File: config.mk
export PLATFORM = ihp-sg13g2
export DESIGN_NAME = sw_seq_sched
export DESIGN_NICKNAME = d
export VERILOG_FILES = /design/src/rtl/sw_seq_sched.sv
export SDC_FILE = /design/constraint.sdc
export NUM_CORES = 2
export LEC_CHECK = 0
export BUFFER_PORTS_ARGS = -buffer_cell sg13g2_buf_4
export CORE_ASPECT_RATIO = 1.25
export CORE_UTILIZATION = 37
export DETAILED_ROUTE_END_ITERATION = 8
export SYNTH_ARGS = -nofsm -noshare
export SYNTH_HDL_FRONTEND = slang
export SYNTH_SLANG_ARGS = --single-unit
File: constraint.sdc
create_clock -name clk -period 33.2 [get_ports clk]
set_clock_uncertainty 0.05 [all_clocks]
set_input_delay 9.96 -clock clk [delete_from_list [all_inputs] [get_ports clk]]
set_output_delay 9.96 -clock clk [all_outputs]
set_load 0.01 [all_outputs]
File: src/rtl/sw_seq_sched.sv
// Step scheduler for the DAC switch driver: per trigger, plays a table of 24x14-bit switch-time groups.
// Latency: trig to first sw_req rise is 1+24+REQ_LOW cycles; each step then waits on sw_ack or timeout.
// Backpressure: one sw_req/sw_ack handshake per step; trig while busy is dropped and flagged in trig_overrun_o.
`timescale 1ns/1ps
module sw_seq_sched #(
  parameter int MAX_STEPS = 8,
  parameter int REQ_HIGH  = 4,
  parameter int REQ_LOW   = 4
) (
  input  logic                         clk,
  input  logic                         rst,
  input  logic                         tbl_wr_en_i,
  input  logic [$clog2(MAX_STEPS)+4:0] tbl_wr_addr_i,
  input  logic [13:0]                  tbl_wr_data_i,
  input  logic [$clog2(MAX_STEPS):0]   cfg_num_steps_i,
  input  logic [31:0]                  cfg_timeout_i,
  input  logic                         trig_i,
  input  logic                         abort_i,
  output logic [335:0]                 sw_time_group_o,
  output logic                         sw_req_o,
  input  logic                         sw_ack_i,
  output logic                         busy_o,
  output logic [$clog2(MAX_STEPS)-1:0] step_idx_o,
  output logic                         seq_done_o,
  output logic                         err_timeout_o,
  output logic                         trig_overrun_o
);
  localparam int SW   = $clog2(MAX_STEPS);
  localparam int NCH  = 24;
  localparam int CHW  = 14;
  localparam int CMAX = (REQ_LOW > REQ_HIGH) ? ((REQ_LOW > NCH) ? REQ_LOW : NCH)
                                             : ((REQ_HIGH > NCH) ? REQ_HIGH : NCH);
  localparam int CW   = $clog2(CMAX);

  typedef enum logic [2:0] {S_IDLE, S_LOAD, S_GAP, S_REQ, S_WAIT, S_NEXT} state_t;

  state_t                 state_q, state_d;
  logic [CW-1:0]          cnt_q, cnt_d;
  logic [SW-1:0]          step_q, step_d;
  logic [SW:0]            num_q, num_d;
  logic [31:0]            tcfg_q, tcfg_d;
  logic [31:0]            tmo_q, tmo_d;
  logic                   ack_seen_q, ack_seen_d;
  logic                   err_q, err_d;
  logic                   ovr_q, ovr_d;
  logic                   req_q, busy_q, done_q;
  logic                   seq_done_d;
  logic                   last_step;
  logic [SW:0]            num_clamped;

  logic [CHW-1:0]         tbl_q [MAX_STEPS][NCH];
  logic [SW-1:0]          wr_step;
  logic [4:0]             wr_chan;
  logic [4:0]             ld_chan;
  logic [CHW-1:0]         rd_dat;
  logic [(NCH-1)*CHW-1:0] shadow_q;
  logic [NCH*CHW-1:0]     group_q;

  assign wr_step = tbl_wr_addr_i[SW+4:5];
  assign wr_chan = tbl_wr_addr_i[4:0];
  assign ld_chan = cnt_q[4:0];
  // Combinational read returns the pre-write value when a same-entry write lands in the same cycle.
  assign rd_dat  = tbl_q[step_q][ld_chan];

  assign num_clamped = (cfg_num_steps_i > (SW+1)'(MAX_STEPS)) ? (SW+1)'(MAX_STEPS) : cfg_num_steps_i;
  assign last_step   = ({1'b0, step_q} == (num_q - (SW+1)'(1)));

  // Step table: plain flops, no reset, channels 24..31 of each step are not stored.
  always_ff @(posedge clk) begin
    if (tbl_wr_en_i && (wr_chan < 5'(NCH))) begin
      tbl_q[wr_step][wr_chan] <= tbl_wr_data_i;
    end
  end

  // Shadow fill one channel per LOAD cycle; the visible group is published together with the last channel.
  always_ff @(posedge clk or posedge rst) begin
    if (rst) begin
      shadow_q <= '0;
      group_q  <= '0;
    end else if ((state_q == S_LOAD) && !abort_i) begin
      if (ld_chan != 5'(NCH-1)) begin
        shadow_q[ld_chan*CHW +: CHW] <= rd_dat;
      end else begin
        group_q <= {rd_dat, shadow_q};
      end
    end
  end

  // State and registered outputs.
  always_ff @(posedge clk or posedge rst) begin
    if (rst) begin
      state_q    <= S_IDLE;
      cnt_q      <= '0;
      step_q     <= '0;
      num_q      <= '0;
      tcfg_q     <= '0;
      tmo_q      <= '0;
      ack_seen_q <= 1'b0;
      err_q      <= 1'b0;
      ovr_q      <= 1'b0;
      req_q      <= 1'b0;
      busy_q     <= 1'b0;
      done_q     <= 1'b0;
    end else begin
      state_q    <= state_d;
      cnt_q      <= cnt_d;
      step_q     <= step_d;
      num_q      <= num_d;
      tcfg_q     <= tcfg_d;
      tmo_q      <= tmo_d;
      ack_seen_q <= ack_seen_d;
      err_q      <= err_d;
      ovr_q      <= ovr_d;
      req_q      <= (state_d == S_REQ);
      busy_q     <= (state_d != S_IDLE);
      done_q     <= seq_done_d;
    end
  end

  // Next-state: step sequencing, handshake timing, saturating ack timeout, abort override.
  always_comb begin
    state_d    = state_q;
    cnt_d      = cnt_q;
    step_d     = step_q;
    num_d      = num_q;
    tcfg_d     = tcfg_q;
    tmo_d      = (tmo_q != '1) ? (tmo_q + 32'd1) : tmo_q;
    ack_seen_d = ack_seen_q;
    err_d      = err_q;
    ovr_d      = ovr_q;
    seq_done_d = 1'b0;
    case (state_q)
      S_IDLE: begin
        if (trig_i && !abort_i && (cfg_num_steps_i != '0)) begin
          state_d = S_LOAD;
          cnt_d   = '0;
          step_d  = '0;
          num_d   = num_clamped;
          tcfg_d  = cfg_timeout_i;
          err_d   = 1'b0;
          ovr_d   = 1'b0;
        end
      end
      S_LOAD: begin
        if (cnt_q == CW'(NCH-1)) begin
          state_d = S_GAP;
          cnt_d   = '0;
        end else begin
          cnt_d = cnt_q + CW'(1);
        end
      end
      S_GAP: begin
        if (cnt_q == CW'(REQ_LOW-1)) begin
          state_d    = S_REQ;
          cnt_d      = '0;
          tmo_d      = '0;
          ack_seen_d = 1'b0;
        end else begin
          cnt_d = cnt_q + CW'(1);
        end
      end
      S_REQ: begin
        if (sw_ack_i) ack_seen_d = 1'b1;
        if (cnt_q == CW'(REQ_HIGH-1)) begin
          cnt_d   = '0;
          state_d = (ack_seen_q || sw_ack_i) ? S_NEXT : S_WAIT;
        end else begin
          cnt_d = cnt_q + CW'(1);
        end
      end
      S_WAIT: begin
        if (sw_ack_i) begin
          state_d = S_NEXT;
        end else if ((tcfg_q != '0) && (tmo_q >= (tcfg_q - 32'd1))) begin
          err_d   = 1'b1;
          state_d = S_NEXT;
        end
      end
      S_NEXT: begin
        if (last_step) begin
          state_d = S_IDLE;
        end else begin
          step_d  = step_q + SW'(1);
          cnt_d   = '0;
          state_d = S_LOAD;
        end
      end
      default: state_d = S_IDLE;
    endcase
    if (trig_i && (state_q != S_IDLE)) ovr_d = 1'b1;
    if (abort_i) state_d = S_IDLE;
    seq_done_d = (state_d == S_NEXT) && last_step;
  end

  assign sw_time_group_o = group_q;
  assign sw_req_o        = req_q;
  assign busy_o          = busy_q;
  assign step_idx_o      = step_q;
  assign seq_done_o      = done_q;
  assign err_timeout_o   = err_q;
  assign trig_overrun_o  = ovr_q;
endmodule
# [Word level (Yosys, flattened, before mapping)]
# Memories as Yosys holds them, arrays and structs flattened.
# Index checks and enable logic that the tools add are counted.
[totals] inputBits=64 elab_cells=120 memories=1 out_inout_bits=344 regBits=743 mem_bits_rw=2688
[mem_list] memory="tbl_q" words=8 width=336 read_ports=1 rd_clocked_by_memory_dff=0 wr=1 line="51" source="logic [CHW-1:0] tbl_q [MAX_STEPS][NCH];"
[classes] bitwise=3 shifts=2 n_lt_le_gt_ge=6 n_reduce_logical=30 mul=1 addsub=6 eq_ne=18 mux=39
[ops] operator="$mux W336" n=1
[ops] operator="$bwmux W322" n=1
[ops] operator="$shift A14 B34 Y322 const A" n=1
[ops] operator="$shiftx A14 B34 Y322" n=1
[ops] operator="$mux W32" n=3
[ops] operator="$bmux W14 S5" n=1
[ops] operator="$demux W14 S5" n=1
[ops] operator="$mux W14" n=3
[ops] operator="$neg A9 Y34" n=1
[ops] operator="$add A32 B1 Y32 const B" n=1
[ops] operator="$ge A32 B32 Y1" n=1
[ops] operator="$ne A32 B32 Y1 const B" n=1
[ops] operator="$reduce_bool A32 Y1" n=1
[ops] operator="$sub A32 B1 Y32 const B" n=1
[ops] operator="$mux W3" n=9
[ops] operator="$mux W5" n=4
[ops] operator="$pmux W5 S4" n=1
[ops] operator="$pmux W3 S6" n=1
[ops] operator="$ge A6 B6 Y1 const B" n=2
[ops] operator="$ne A2 B2 Y1 const B" n=6
[ops] operator="$not A5 Y6" n=2
[ops] operator="$mux W1" n=10
[ops] operator="$reduce_bool A2 Y1" n=5
[ops] operator="$eq A3 B2 Y1 const B" n=3
[ops] operator="other kinds (27)" n=44

# [Depth between registers and ports, before layout]
[logic_depth] word_depth=9 depth_mapped=19 ltp_nobuf=10

# [Worst setup path after synthesis]
# No wires, ideal clock.
[synth_path] path_kind="input port to flip-flop" from="input port tbl_wr_addr_i[4]" to="memory tbl_q[0][45] in the netlist's numbering" t_arrival_ns=11.394 setup_time_ns=0.122 path_buffers=6 path_slack_ns=21.634 path_stages=12 required_time_ns=33.028 path_cell_list="buf_1 > a21oi_1 > nor2b_1 > buf_1 > nor2b_1 > buf_1 > nand2b_1 > buf_1 > nor2_1 > buf_1 > buf_1 > mux2_1"
[synth_via] elab_chain_cells=6 word_cells_on_any_way=10 cone_classes="order compare (3); mux (4); bitwise (1); reduce/logical (2)"
[synth_rtl] item="start: declaration" line="13" source="input logic [$clog2(MAX_STEPS)+4:0] tbl_wr_addr_i,"
[synth_rtl] item="$not A5 Y6 (implied by the code)" line="71" source="tbl_q[wr_step][wr_chan] <= tbl_wr_data_i;"
[synth_rtl] item="$ge A6 B6 Y1 (implied by the code) / $lt A6 B1 Y1 (equally long branches)" line="71"
[synth_rtl] item="$logic_and A1 B1 Y1 (implied by the code)" line="71"
[synth_rtl] item="$mux W14 (implied by the code)" line="71"
[synth_rtl] item="$demux W14 S5" line="71"
[synth_rtl] item="$mux W336 (implied by the code) (*)" line="71"
[synth_rtl] item="end: declaration" line="51"
# Every way passes the cells marked *; elsewhere a longest branch is shown, timed or not.

# [Final worst setup path]
[layout_path] from="input port abort_i" to="register shadow_q[91]"
[layout_via] elab_chain_cells=3
[layout_rtl] item="start: declaration" line="18" source="input logic abort_i,"
[layout_rtl] item="$logic_not A1 Y1" line="80" source="end else if ((state_q == S_LOAD) && !abort_i) begin"
[layout_rtl] item="$logic_and A1 B1 Y1" line="80"
[layout_rtl] item="$reduce_and A2 Y1 (no source line)"
[layout_rtl] item="end signal: indexed assignment" line="82" source="shadow_q[ld_chan*CHW +: CHW] <= rd_dat;"
[layout_rtl] item="end: declaration" line="56" source="logic [(NCH-1)*CHW-1:0] shadow_q;"
# Every way passes these cells.
# A chain may end at the register's enable or synchronous reset.

==> impl_metrics.ini <==
[synthesis]
synthXorXnorAreaFrac_pct = 0.193
synth_flop_cell = dfrbpq_1
muxShareOfSynthArea_pct = 29.8
synth-seq-cells = 3431
yosysWarnings = 1
synth_area_leader_cell = dfrbpq_1
syn_avg_cell_area_um2 = 25.9
synth_comb_area_leader = multiplexers
synth_area_mm2 = 0.285
synth_top_area_share_pct = 58.9
synth_simple_gate_area_share_pct = 4.11
ys_types = 36
yosysSeqAreaShare_pct = 58.9
syn_inst = 11013
synth_compound_area_share_pct = 2.61
ys_top_cells_by_area = dfrbpq_1, mux2_1, mux4_1

[sta]
final_hold_viol_count = 0
worstMarginPinSlew_ns = 1.67
drv_fanout = 0
finalCritPeriodShare_pct = 39.0
relSlewSlack_pct = 33.5
fin_tns_setup_ns = 0
fmax_mhz = 77.3
setup_violations = 0
finalMaxSlewViolations = 0
fin_crit_ns = 12.93
rsz0062_at_grt = no
whs_ns = 0.228

[cells_and_area]
final_cell_mix = dfrbpq_1, mux2_1, tiehi
syn2layout_area_growth_pct = 16.3
final_common_cell = dfrbpq_1
drive_gt1_share_pct = 6.58
fin_util_pct = 43.2
nNetsFinal = 14628
filler_cell_count = 42816
fin_area_mm2 = 0.332

[drt]
antenna_left = 0
drt-total-wl_um = 651000
drc = 0
first_pass_iters = 6
drt-initial-drc-count = 6045
wl_per_cell_um = 44.6
vias_per_cell = 6.53
num_vias = 95222

[power_and_ir_drop]
switching_share_pct = 15.7
clkPwrFrac_pct = 36.3
p_int_uw = 8210
power_density_mw_per_mm2 = 29.5
power.total_uw = 9780
p_leak_uw = 29.5
p_switching_uw = 1530
p_comb_share_pct = 3.7
peakVddDrop_mv = 0.935
p_seq_share_pct = 59.9

[floorplanning]
core_mm2 = 0.768
fp.dieH_um = 1020
die-area_mm2 = 0.834
taps = 0
num_rows = 259
initial_core_util_pct = 37.1
die_w_um = 820
ios = 408

[global_route]
antenna_found_initial = 25
grt_pass1_vias = 99432
grt_max_degree = 9
grt_pass1_wl_um = 902000
grt_overflow_total = 0
track_usage_pct = 9.62

[clocking]
path_clk_slew_ns = 0.02
clk_latency_ns = 0.51
clock-sinks = 3431
cts_resized = 0
cts_made_buffers = 502
ctsHoldBuffers = 0
cts_root_buf = buf_16
htreeDepth = 6
cts_buffer_depth = 4
postCtsSetupBuffers = 0
tritoncts = done

[worst_setup_path]
start_kind = input pin
critPathCaptureType = flop
worstPathRequired_ns = 33.52
crit_type = input pin to flop
worstPathArrival_ns = 13.25
crit_fanout = 8

[place]
port_buffers = 407
place_area_mm2 = 0.308
dp.final_hpwl_um = 502000
place.gp.congestion = 0.463

[worst_hold_path]
hp-class = flop to flop

[run]
drv_cap = 0

[outcome]
status = complete, no violations
cell type report:
cell class	instances	area, um2	area share, %
Sequential cell	3431	168000	50.6
Multi-Input combinational cell	6163	105000	31.6
Clock buffer	521	23600	7.12
Tie cell	2688	19500	5.88
Timing Repair Buffer	1725	15500	4.67
Inverter	53	288	0.0869
Antenna cell	3	16.3	0.00492
Clock inverter	1	5.44	0.00164
cell usage after synthesis (all sizes together), types with 37 or more instances:
cell,n
nand4,58
buf,1365
mux4,614
nand2,364
mux2,3402
a221oi,57
and2,59
nor4,55
o21ai,312
a21oi,162
nor2b,60
dfrbpq,3431
inv,53
nor2,443
nand3,81
or2,37
a22oi,170
nand2b,73
nor3,55
final timing paths:
| kind | end | slack, ns | depth (start not counted) | startpoint |
|---|---|---|---|---|
| min in group asynchronous | tcfg_q[18] | 9.72 | 2 | rst |
| setup reg to reg | shadow_q[252] | 26.21 | 19 | step_idx_o[1] |
| hold / removal | shadow_q[200] | 0.23 | 2 | shadow_q[200] |
| max in group asynchronous | shadow_q[2] | 21.21 | 11 | rst |
| hold reg to reg | shadow_q[200] | 0.23 | 2 | shadow_q[200] |
| setup / recovery | shadow_q[91] | 20.27 | 6 | abort_i |
power by group through the flow:
| stage | Clock [uW] | Combinational [uW] | Sequential, uW |
|---|---|---|---|
| 2_1_floorplan | 0 | 255 | 5920 |
| 3_3_place_gp | 0 | 354 | 5900 |
| 3_5_place_dp | 0 | 357 | 5900 |
| 4_1_cts | 3520 | 359 | 5860 |
| 5_1_grt | 3670 | 398 | 5870 |
| 6_report | 3550 | 364 | 5860 |
state kept, by name (all words and copies together), names as in the netlist, 3 cells and up:
register / cells
tbl_q: 2688
state_q: 3
sw_time_group_o: 336
step_idx_o: 3
cnt_q: 5
tcfg_q: 32
tmo_q: 32
shadow_q: 322
num_q: 4
cells by family (layout without fill, tap and decap cells):
kind of cell / count (synthesis) / after routing
AO/OA/AOI/OAI: 730 / 730
flip-flops: 3431 / 3431
other: 1 / 2691
XOR/XNOR: 38 / 38
multiplexers: 4016 / 4016
buffers and inverters: 1418 / 2300
AND/OR/NAND/NOR: 1379 / 1379
per-stage QoR:
| step | setup WS [ns] | std cells |
|---|---|---|
| after floorplan | 10.53 | 13700 |
| after global placement | 19.56 | 14060 |
| after detailed placement | 19.64 | 14060 |
| after CTS | 20.46 | 14582 |
| after global routing | 20.29 | 14582 |
| final | 20.27 | 14585 |
worst max-delay path, stage by stage:
cell	delay, ns
buf_4	0.09
nor4_1	1.28
nand2_1	0.72
nor3_1	0.64
buf_1	0.33
mux2_1	0.21
metal layers:
layer	global-route usage, %	part of all wire [%]	vias up	wire [um]
Metal1	-	-	47420	-
Metal2	23.2	52	45664	339000
Metal3	15.4	44	2100	287000
Metal4	0.459	3.7	38	24100
Metal5	0.00928	0.085	-	555
Note: power is estimated with default switching activity, not from simulation.
